## config.mk

```make
export PLATFORM = ihp-sg13g2
export DESIGN_NAME = uart_pipe_router
export DESIGN_NICKNAME = d
export VERILOG_FILES = /design/src/rtl/uart_pipe_router.sv
export SDC_FILE = /design/constraint.sdc
export NUM_CORES = 1
export LEC_CHECK = 0
export ABC_CLOCK_PERIOD_IN_PS = 1900
export BUFFER_PORTS_ARGS = -buffer_cell sg13g2_buf_2
export CAP_MARGIN = 20
export CELL_PAD_IN_SITES_DETAIL_PLACEMENT = 0
export CELL_PAD_IN_SITES_GLOBAL_PLACEMENT = 1
export CORE_UTILIZATION = 41
export DETAILED_ROUTE_END_ITERATION = 10
export PLACE_DENSITY = 0.8
export RECOVER_POWER = 100
export SYNTH_ARGS = -nofsm -noshare
export SYNTH_HDL_FRONTEND = slang
export SYNTH_SLANG_ARGS = --single-unit
```

## constraint.sdc

```tcl
create_clock -name clk -period 1.9 [get_ports clk]
set_clock_uncertainty 0.15 [all_clocks]
set_input_delay 0.095 -clock clk [delete_from_list [all_inputs] [get_ports clk]]
set_output_delay 0.095 -clock clk [all_outputs]
set_load 0.02 [all_outputs]
```

## src/rtl/uart_pipe_router.sv

```systemverilog
// uart_pipe_router: pipe-mode dispatcher between the SPI slave and the UART bank.
// Each SPI word {module_id, code} sends code to one UART channel, waits (with
// timeout) for that channel's one-byte reply and returns {status, data}.
//
// Handshake: spi_valid is a one-cycle pulse with spi_word valid in that cycle;
// there is no ready. A word is taken only while the router is IDLE, otherwise it
// is dropped and counted in drop_cnt. resp_valid is a one-cycle pulse marking a
// new resp_word, which then holds until the next pulse.
module uart_pipe_router #(
  parameter int NUM_MODULES    = 9,
  parameter int TIMEOUT_CYCLES = 48000,
  parameter int ID_W           = 8
) (
  input  logic                     clk,
  input  logic                     reset,
  input  logic                     spi_valid,
  input  logic [15:0]              spi_word,
  output logic                     resp_valid,
  output logic [15:0]              resp_word,
  output logic [NUM_MODULES-1:0]   start_tx,
  output logic [7:0]               tx_data,
  input  logic [NUM_MODULES-1:0]   tx_busy,
  input  logic [NUM_MODULES-1:0]   rx_done,
  input  logic [8*NUM_MODULES-1:0] rx_data,
  input  logic [NUM_MODULES-1:0]   parity_error,
  output logic                     busy,
  output logic [7:0]               drop_cnt,
  output logic [2:0]               state_dbg
);

  localparam int CNT_W = (TIMEOUT_CYCLES > 1) ? $clog2(TIMEOUT_CYCLES) : 1;
  localparam int SEL_W = (NUM_MODULES > 1) ? $clog2(NUM_MODULES) : 1;
  localparam logic [ID_W-1:0]  NUM_ID   = ID_W'(NUM_MODULES);
  localparam logic [CNT_W-1:0] CNT_LAST = CNT_W'(TIMEOUT_CYCLES - 1);

  typedef enum logic [2:0] {
    IDLE    = 3'd0,
    DECODE  = 3'd1,
    WAIT_TX = 3'd2,
    SEND    = 3'd3,
    WAIT_RX = 3'd4,
    RESPOND = 3'd5
  } state_t;

  state_t            state_q, state_d;
  logic [ID_W-1:0]   id_q;
  logic [7:0]        code_q;
  logic [CNT_W-1:0]  cnt_q;
  logic [15:0]       pend_q, pend_d;
  logic              pend_load, cnt_clr, cnt_inc, tx_load;
  logic [SEL_W-1:0]  sel;
  logic              sel_busy, sel_done, sel_perr;
  logic [7:0]        sel_byte;
  logic              cnt_last;

  assign sel       = id_q[SEL_W-1:0];
  assign cnt_last  = (cnt_q == CNT_LAST);
  assign busy      = (state_q != IDLE);
  assign state_dbg = state_q;

  // Per-channel mux for the selected module, plus the one-hot start pulse in SEND.
  always_comb begin
    sel_busy = 1'b0;
    sel_done = 1'b0;
    sel_perr = 1'b0;
    sel_byte = 8'h00;
    start_tx = '0;
    for (int k = 0; k < NUM_MODULES; k++) begin
      if (sel == SEL_W'(k)) begin
        sel_busy    = tx_busy[k];
        sel_done    = rx_done[k];
        sel_perr    = parity_error[k];
        sel_byte    = rx_data[8*k +: 8];
        start_tx[k] = (state_q == SEND);
      end
    end
  end

  // State register.
  always_ff @(posedge clk or posedge reset) begin
    if (reset) state_q <= IDLE;
    else       state_q <= state_d;
  end

  // Next-state and control decode; rx_done wins over a simultaneous timeout.
  always_comb begin
    state_d   = state_q;
    pend_load = 1'b0;
    pend_d    = 16'h0000;
    cnt_clr   = 1'b0;
    cnt_inc   = 1'b0;
    tx_load   = 1'b0;
    case (state_q)
      IDLE: begin
        if (spi_valid) state_d = DECODE;
      end
      DECODE: begin
        if (id_q >= NUM_ID) begin
          pend_load = 1'b1;
          pend_d    = 16'hE100;
          state_d   = RESPOND;
        end else begin
          tx_load = 1'b1;
          cnt_clr = 1'b1;
          state_d = WAIT_TX;
        end
      end
      WAIT_TX: begin
        if (!sel_busy) begin
          state_d = SEND;
        end else if (cnt_last) begin
          pend_load = 1'b1;
          pend_d    = {8'hE4, code_q};
          state_d   = RESPOND;
        end else begin
          cnt_inc = 1'b1;
        end
      end
      SEND: begin
        cnt_clr = 1'b1;
        state_d = WAIT_RX;
      end
      WAIT_RX: begin
        if (sel_done) begin
          pend_load = 1'b1;
          pend_d    = {(sel_perr ? 8'hE2 : 8'h00), sel_byte};
          state_d   = RESPOND;
        end else if (cnt_last) begin
          pend_load = 1'b1;
          pend_d    = 16'hE300;
          state_d   = RESPOND;
        end else begin
          cnt_inc = 1'b1;
        end
      end
      RESPOND: begin
        state_d = IDLE;
      end
      default: begin
        state_d = IDLE;
      end
    endcase
  end

  // Datapath: request latch, TX byte, timeout counter, pending response.
  always_ff @(posedge clk or posedge reset) begin
    if (reset) begin
      id_q    <= '0;
      code_q  <= 8'h00;
      tx_data <= 8'h00;
      cnt_q   <= '0;
      pend_q  <= 16'h0000;
    end else begin
      if (state_q == IDLE && spi_valid) begin
        id_q   <= spi_word[15:8];
        code_q <= spi_word[7:0];
      end
      if (tx_load) tx_data <= code_q;
      if (cnt_clr)      cnt_q <= '0;
      else if (cnt_inc) cnt_q <= cnt_q + 1'b1;
      if (pend_load) pend_q <= pend_d;
    end
  end

  // Response register: one pulse per transaction, word held afterwards.
  always_ff @(posedge clk or posedge reset) begin
    if (reset) begin
      resp_valid <= 1'b0;
      resp_word  <= 16'h0000;
    end else begin
      resp_valid <= (state_q == RESPOND);
      if (state_q == RESPOND) resp_word <= pend_q;
    end
  end

  // Saturating count of words that arrived while a transaction was in flight.
  always_ff @(posedge clk or posedge reset) begin
    if (reset) begin
      drop_cnt <= 8'h00;
    end else if (spi_valid && state_q != IDLE && drop_cnt != 8'hFF) begin
      drop_cnt <= drop_cnt + 1'b1;
    end
  end

endmodule

```

Word level (Yosys, flattened, before mapping) --
Index checks and enable logic that the tools add are counted.
Storage, ports and cells: output and inout bits 46, bits in registers 84, word-level logic and storage cells 107, bits of input ports 118
Cells by class: reductions and logical operators 7, add/subtract/negate cells 2, eq/ne operators 16, magnitude comparators 1, muxes and demuxes 72
Operators with widths (count):
- 16-bit two-way mux | 7
- 8-bit two-way mux | 10
- 16-bit one-hot mux with 3 select lines | 1
- 1-bit two-way mux | 45
- 16-bit by 1-bit adder with 16-bit output (second input constant) | 1
- 16-bit equality test (second input constant) | 1
- 4-bit by 3-bit equality test with 1-bit output (second input constant) | 4
- 3-bit two-way mux | 5
- 3-bit one-hot mux with 5 select lines | 1
- 8-bit by 1-bit adder with 8-bit output (second input constant) | 1
- 4-bit by 2-bit equality test with 1-bit output (second input constant) | 2
- 8-bit by 4-bit >= comparator with 1-bit output (second input constant) | 1
- 8-bit inequality test (second input constant) | 1
- 3-bit by 2-bit equality test with 1-bit output (second input constant) | 2
- 3-bit equality test (second input constant) | 2
- 4-bit by 1-bit equality test with 1-bit output (second input constant) | 1
- 4-bit equality test (second input constant) | 1
- 4-bit logical NOT | 1
- 1-bit one-hot mux with 2 select lines | 2
- 3-bit by 1-bit equality test with 1-bit output (second input constant) | 1
- 1-bit logical AND | 3
- 3-bit logical NOT | 1
- 1-bit one-hot mux with 3 select lines | 1
- 3-bit nonzero test | 1
- 2 further kinds | 2

Depth between registers and ports, before layout --
Gate-level depths: netlist (run 1).
word-level depth 14, depth in mapped cells 10

Least setup slack after synthesis (run 1) --
Ideal clock, no wire load.
kind register to register, start point register id_q[0], end point register cnt_q[4], stages on the path, launching flop included 10, period minus slack after synthesis 1.485 ns, data arrival time 1.213 ns, setup time 0.122 ns, data required time 1.628 ns, slack 0.415 ns, path through dfrbpq_1 > buf_2 > nand3b_1 > a21o_1 > and3_1 > buf_4 > nand3_1 > buf_4 > a221oi_1 > mux2_1
Between the ends: cells in the longest elaborated chain, start to end 13, elaborated cells on any way between the ends 35, classes of those cells order compare (1); eq/ne (8); mux (24); reduce/logical (2)
Ends and longest elaborated chain:
- start: declaration | line 46 | logic [ID_W-1:0] id_q;
- start signal: assignment | line 155 | id_q <= spi_word[15:8];
- 4-bit logical NOT | line 69 | if (sel == SEL_W'(k)) begin
- 1-bit two-way mux (9 in a row) | line 69
- 1-bit two-way mux, on equally long branches | line 124, 109
- 1-bit one-hot mux with 2 select lines | line 93 | case (state_q)
- 2-bit nonzero test (no source line)
- end signal: assignment | line 160 | else if (cnt_inc) cnt_q <= cnt_q + 1'b1;
- end: declaration | line 48 | logic [CNT_W-1:0] cnt_q;
Several ways; a longest one is shown, not always the timed one. A chain may end at the register's enable or synchronous reset.

Worst setup path in the final report (run 1) --
start point register id_q[3], end point output start_tx[6]
Between the ends: cells in the longest elaborated chain, start to end 2
Ends and longest elaborated chain:
- 4-bit by 3-bit equality test with 1-bit output | line 69
- 1-bit two-way mux | line 69
- end: declaration | line 20 | output logic [NUM_MODULES-1:0] start_tx,
Every way passes these cells.

==> results of run 1 <==
-- path summary, 6_finish.rpt --
kind,endpoint,startpoint,cells past startpoint,slack (ns)
max,start_tx[6],id_q[3],7,0.12
min,cnt_q[3],reset,2,0.009
max reg2reg,pend_q[0],id_q[2],9,0.12
min reg2reg,cnt_q[13],cnt_q[13],2,0.14
max in group asynchronous,code_q[0],reset,4,1.03
min in group clk,pend_q[0],rx_data[64],5,0.03
-- worst max-delay path: cells and delay by family, from the launching register on --
family	cells	cell delay, ns
simple gates	2	0.30
flops	1	0.27
buf+inv	5	0.68
-- state kept, by name, indices dropped and copies added (netlist names) --
signal / cells
resp_valid: 1
drop_cnt: 8
cnt_q: 16
resp_word: 12
code_q: 8
id_q: 8
state_dbg: 3
tx_data: 8
pend_q: 12
-- layer usage --
layer	part of all wire, %	global-route usage (%)
Metal5	0	0
Metal4	2.7	0.211
Metal3	49	15.8
Metal2	48	21.1
-- cells by family (layout without fill, tap and decap cells) --
group,after synthesis,count (layout),share of synthesized area [%]
muxes,72,72,16.1
and+or+nand+nor,201,201,22.2
AOI/OAI and AO/OA,84,84,10.6
xor gates and xnor gates,6,6,1.03
DFF,76,76,43.9
other,1,2,0.0856
buffers and inverters,59,285,6.06
-- metrics by stage --
stage	utilization (%)	power, mW	hold slack, ns	worst slack, ns
finish	55.1	7.76	0.00891	0.118
global route	55.1	8.18	0.00390	0.00315
CTS	55.6	7.87	0.0116	0.121
detailed placement	50.0	6.01	0.138	0.180
global placement	50.0	5.95	0.132	0.253
floorplan	-	5.20	0.0591	0.126
-- cell usage in the layout (no fill, tap or decap), types with 3 or more instances in the layout --
master	n
or2_1	4
a221oi_1	6
dfrbpq_1	76
nand3_1	19
buf_2	123
nor3_1	9
dlygate4sd3_1	22
buf_1	99
nand2_1	32
and3_1	4
nand3b_1	10
a21oi_1	17
nand4_1	33
or3_1	4
a21o_1	9
nand2b_1	7
buf_16	16
xnor2_1	4
nor2b_1	15
nor2_1	34
mux4_1	3
and2_1	18
nor3_2	3
a22oi_1	22
mux2_1	69
nor4_1	4
o21ai_1	26
inv_1	22
buf_8	3
a21oi_2	4
-- report_power, final --
part	total, mW	internal, mW	switching, mW
logic	2.69	1.28	1.40
clock network	1.80	1.26	0.534
registers	3.28	2.97	0.311
total	7.76	5.52	2.25
-- synthesized netlist by cell type, types with 7 or more instances --
cell type | count | area (um^2)
dfrbpq_1 | 76 | 3720
mux2_1 | 69 | 1250
nand4_1 | 33 | 359
nor2_1 | 33 | 240
nand2_1 | 32 | 232
o21ai_1 | 26 | 236
a22oi_1 | 22 | 239
buf_1 | 20 | 145
nand3_1 | 19 | 172
and2_1 | 18 | 163
inv_1 | 18 | 98.0
a21oi_1 | 15 | 136
nor2b_1 | 15 | 136
buf_4 | 12 | 174
nand3b_1 | 10 | 127
a21o_1 | 9 | 114
nor3_1 | 9 | 81.6
buf_2 | 8 | 72.6
nand2b_1 | 7 | 63.5
-- cell type report --
| cell class | instances | area share [%] |
|---|---|---|
| multi-input cells | 363 | 38.1 |
| flip-flops and latches | 76 | 33.6 |
| tie cells | 2 | 0.131 |
| clock buffers | 17 | 6.77 |
| inverters | 18 | 0.885 |
| clock inverters | 4 | 0.197 |
| repair buffers | 246 | 20.2 |
==> results.txt, run 1 <==
status: finished, violations left
failing checks: fanout limit
Critical Path Sink Type: output pin
Final Hold Vio Count: 0
RSZ-0062 raised after global routing: false
final worst path period need: 1.78 ns
Critical Path AT: 1.54 ns
highest-delay cell along the critical path: dfrbpq_1
hold crit path type: input pin to async pin
syn avg cell area: 17.0 um^2
initial core utilization: 42.2%
YS warnings: 1
critical path class: register to output pin
total iterations of the first detailed-routing run: 4
#FFs+latches synth: 76
Root Buffer: buf_8
CP max stage delay: 0.27 ns
first-pass GRT wire length: 32,800 um
Post-synth top flop: dfrbpq_1
Vias/cell: 6.19
Final ANT Viol Nets: 0
Post-CTS Setup Repair Bufs: 0
IO Port Bufs: 161
Worst Tran Pin Value: 0.429 ns
fillers: 1,098
# diodes: 0
number of setup violations in the final report: 0
TAP cells: 0
Leakage: 642 nW
peak supply drop: 6.75 mV
post-DP HPWL: 17,400 um
CP max FO: 8
GRT overflow: 0
setup TNS: 0 ns
die width: 179 um
Nets: 842
Global Route Usage Sum: 9.16%
Peak Freq: 561 MHz
Post-Layout Inst Area: 11,100 um^2
area of the multi-input gates: 4220 um^2
DP Area: 10,000 um^2
Worst Path Required: 1.65 ns
share of layout cells above drive strength 1: 20.8%
area of the mapped netlist: 8480 um^2
Skew-Pair Late Insertion Delay: 0.30 ns
routed wl Metal4: 569 um
Tcrit/Tclk final: 93.8%
CTS-repair resized insts: 0
boundary pin count: 164
synth unique cells: 36
Core ar.: 20,100 um^2
Die Span Y: 179 um
Pwr Density: 701 nW/um^2
Critical Path Most Common Cell: buf_1
GPL Wtd Cong: 0.646
vias in the first global route: 4,846
CP startpoint kind: register
Hold Buf Count CTS: 22
Final Non-Filler Cells: 726
Total Wirelength: 21,400 um
CTS tree: done
initial antenna violation count: 0
cts bufs inserted: 17
Metal2 wire length: 10,300 um
clock sinks: 76
largest net degree at the start of global routing: 17
max-fanout violation count: 1
row count: 37
Gate Count Post-Synth: 499
register area: 3720 um^2
clock slew at reported path FFs: 0.03 ns
register area share after synthesis: 43.9%
DRC Markers: 0
max_cap viols: 0
initial DRC count: 250
CP Cell Sequence: buf_8 > buf_1 > buf_1 > nand2b_1 > buf_1 > nor3_1 > buf_2
Slew HR: 82.9%
CTS Buffer Depth: 2
Area Growth Syn to Fin: 30.5%
DR vias: 4,497
H-Tree Depth: 4
Metal3 wire length: 10,600 um
Wirelength per Cell: 29.5 um
Pins Over Slew Limit: 0
placed insts: 683
Die ar.: 32,000 um^2
(Power assumes the default switching activity.)
==> inputs of run 2 (changes only) <==
Settings changed: GPL_TIMING_DRIVEN set to 0.
==> results.txt, run 2 (synthesis gave the netlist of run 1 again) <==
status: finished, violations left
failing checks: fanout limit
CTS Buffer Depth: 2 (unchanged)
Worst R2R Path Depth: 9 (unchanged)
Worst path top cell family by delay: simple AND/OR/NAND/NOR gates
total iterations of the first detailed-routing run: 4 (unchanged)
Post-Layout Inst Area: 11,500 um^2 (+3.4%)
initial DRC count: 243 (-2.8%)
RSZ-0062 raised after global routing: false
max_cap viols: 0 (unchanged)
Worst Tran Pin Value: 0.262 ns (-0.167 ns)
Root Buffer: buf_8
Pins Over Slew Limit: 0 (unchanged)
Pwr Density: 699 nW/um^2 (-0.39%)
GPL Wtd Cong: 0.602 (-6.8%)
Skew-Pair Late Insertion Delay: 0.29 ns (about the same)
Metal3 wire length: 10,900 um (+3.4%)
first-pass GRT wire length: 33,600 um (+2.3%)
Leakage: 616 nW (-4.1%)
Final ANT Viol Nets: 0 (unchanged)
Vias/cell: 6.07 (-2.0%)
Die Span Y: 179 um (unchanged)
Nets: 870 (+3.3%)
fillers: 1,128 (+2.7%)
CP max FO: 8 (unchanged)
Die ar.: 32,000 um^2 (unchanged)
Pwr Total: 8.00 mW (+3.0%)
Slew HR: 89.5% (+6.7 points)
Hold Path Origin: rx_data[42]
CP startpoint kind: register
Core ar.: 20,100 um^2 (unchanged)
clock sinks: 76 (unchanged)
max FFs per register: 16 (unchanged)
IO Port Bufs: 161 (unchanged)
Area Growth Syn to Fin: 35.0%
TAP cells: 0 (unchanged)
max-fanout violation count: 1 (unchanged)
R2R setup slack: 0.09 ns (-0.03 ns)
die width: 179 um (unchanged)
Worst Path Required: 1.90 ns (+0.25 ns)
initial core utilization: 42.2% (unchanged)
most frequent cells in the layout: buf_2, buf_1, dfrbpq_1
hold depth: 5
post-DP HPWL: 18,000 um (+3.5%)
Critical Path Sink Type: register
largest net degree at the start of global routing: 17 (unchanged)
clock slew at reported path FFs: 0.03 ns (about the same)
row count: 37 (unchanged)
Critical Path AT: 1.81 ns (+0.27 ns)
hold crit path type: input pin to register
H-Tree Depth: 4 (unchanged)
Peak Freq: 553 MHz (-1.5%)
GRT overflow: 0 (unchanged)
highest-delay cell along the critical path: and4_1
DRC Markers: 0 (unchanged)
reg-to-reg startpoint: cnt_q[8]
Final Non-Filler Cells: 754 (+3.9%)
peak supply drop: 9.02 mV (+34%)
Global Route Usage Sum: 9.34% (+0.17 points)
setup ws final: 0.0922 ns (-0.0263 ns)
dpl ws: -0.234 ns (-0.414 ns)
placed insts: 703 (+2.9%)
Largest regs: cnt_q (16), pend_q (12), resp_word (12)
Metal2 wire length: 10,900 um (+6.3%)
initial antenna violation count: 0 (unchanged)
Tcrit/Tclk final: 95.1% (+1.4 points)
capturing point of the worst reg2reg path: pend_q[3]
worst-case hold path end point: pend_q[2]
Worst Path Buf+Inv: 4 (-1)
vias in the first global route: 4,986 (+2.9%)
# diodes: 0 (unchanged)
cts bufs inserted: 17 (unchanged)
routed wl Metal4: 377 um (-34%)
Total Wirelength: 22,200 um (+3.8%)
CP max stage delay: 0.22 ns (-0.05 ns)
number of setup violations in the final report: 0 (unchanged)
boundary pin count: 164 (unchanged)
DR vias: 4,579 (+1.8%)
critical path class: register to register
share of layout cells above drive strength 1: 24.7% (+3.9 points)
CP Cell Sequence: and2_1 > and4_1 > nand3_1 > buf_2 > buf_1 > buf_4 > buf_1 > nand4_1 > nand4_1
CTS tree: done
Wirelength per Cell: 29.4 um (about the same)
Reg with most FFs: cnt_q
commonest non-fill, non-tap cell in the layout: buf_2
final worst path period need: 1.81 ns (+0.0263 ns)
DP Area: 10,300 um^2 (+2.2%)
Final Hold Vio Count: 0 (unchanged)
-- run 2: cell types whose count changed in the layout (fill, tap and decap cells not counted), moves of 2 or more --
cell and delta:
buf_2 +14, buf_8 +2, buf_4 +14, a21oi_1 -2, a21oi_2 +2
-- run 2: worst max path at each step --
stage                     cells past startpoint     endpoint  slack [ns]  startpoint
after floorplan                               1     cnt_q[0]        0.13       reset
after global placement                        2   tx_data[0]       -0.41       reset
after detailed placement                     12    pend_q[3]       -0.23     id_q[2]
after CTS                                    12    pend_q[3]      0.0003     id_q[2]
after global routing                          9  start_tx[2]       0.003     id_q[3]
final                                         9    pend_q[3]        0.09    cnt_q[8]
-- run 2: area by class of cell --
cell class	count	area, um^2	area share (%)
Clock inverter	4	21.8	0.190
Sequential cell	76	3720	32.5
Buffer	41	410	3.58
Tie cell	2	14.5	0.127
Multi-Input combinational cell	363	4250	37.1
Timing Repair Buffer	233	2180	19.1
Clock buffer	17	749	6.54
Inverter	18	98.0	0.856
-- run 2: routing by layer --
metal	GRT usage, %	part of all wire, %	up-vias
Metal1	-	-	2368
Metal2	21.5	49	2128
Metal3	16.2	49	81
Metal4	0.183	1.7	2
Metal5	0	0.0045	-
-- run 2: tightest hold or removal path: cells and delay by family --
family	cells	cell delay [ns]
buffers and inverters	1	0.05
AND/OR/NAND/NOR	2	0.11
AO/OA/AOI/OAI	2	0.13
-- run 2: stage by stage --
stage               TNS, ns  hold slack [ns]  utilization [%]
global route              0           0.0205             57.0
finish                    0          0.00840             57.0
global placement     -29.65            0.129             49.6
CTS                       0          0.00985             56.7
floorplan                 0           0.0591                -
detailed placement    -1.03            0.138             51.1
-- run 2: report_power, final --
part / switching, mW / internal, mW / total (mW)
logic: 1.54 / 1.45 / 2.99
clock network: 0.527 / 1.26 / 1.79
registers: 0.247 / 2.97 / 3.22
-- run 2: what timing repair did --
item | 4_1_cts | 5_1_grt
gates resized for setup | 8 | 18
endpoints found under the hold margin | 22 | 0
hold buffers | 21 | 0
pin swaps | 1 | 9
endpoints found under the setup margin | 20 | 24
setup buffers | 1 | 8
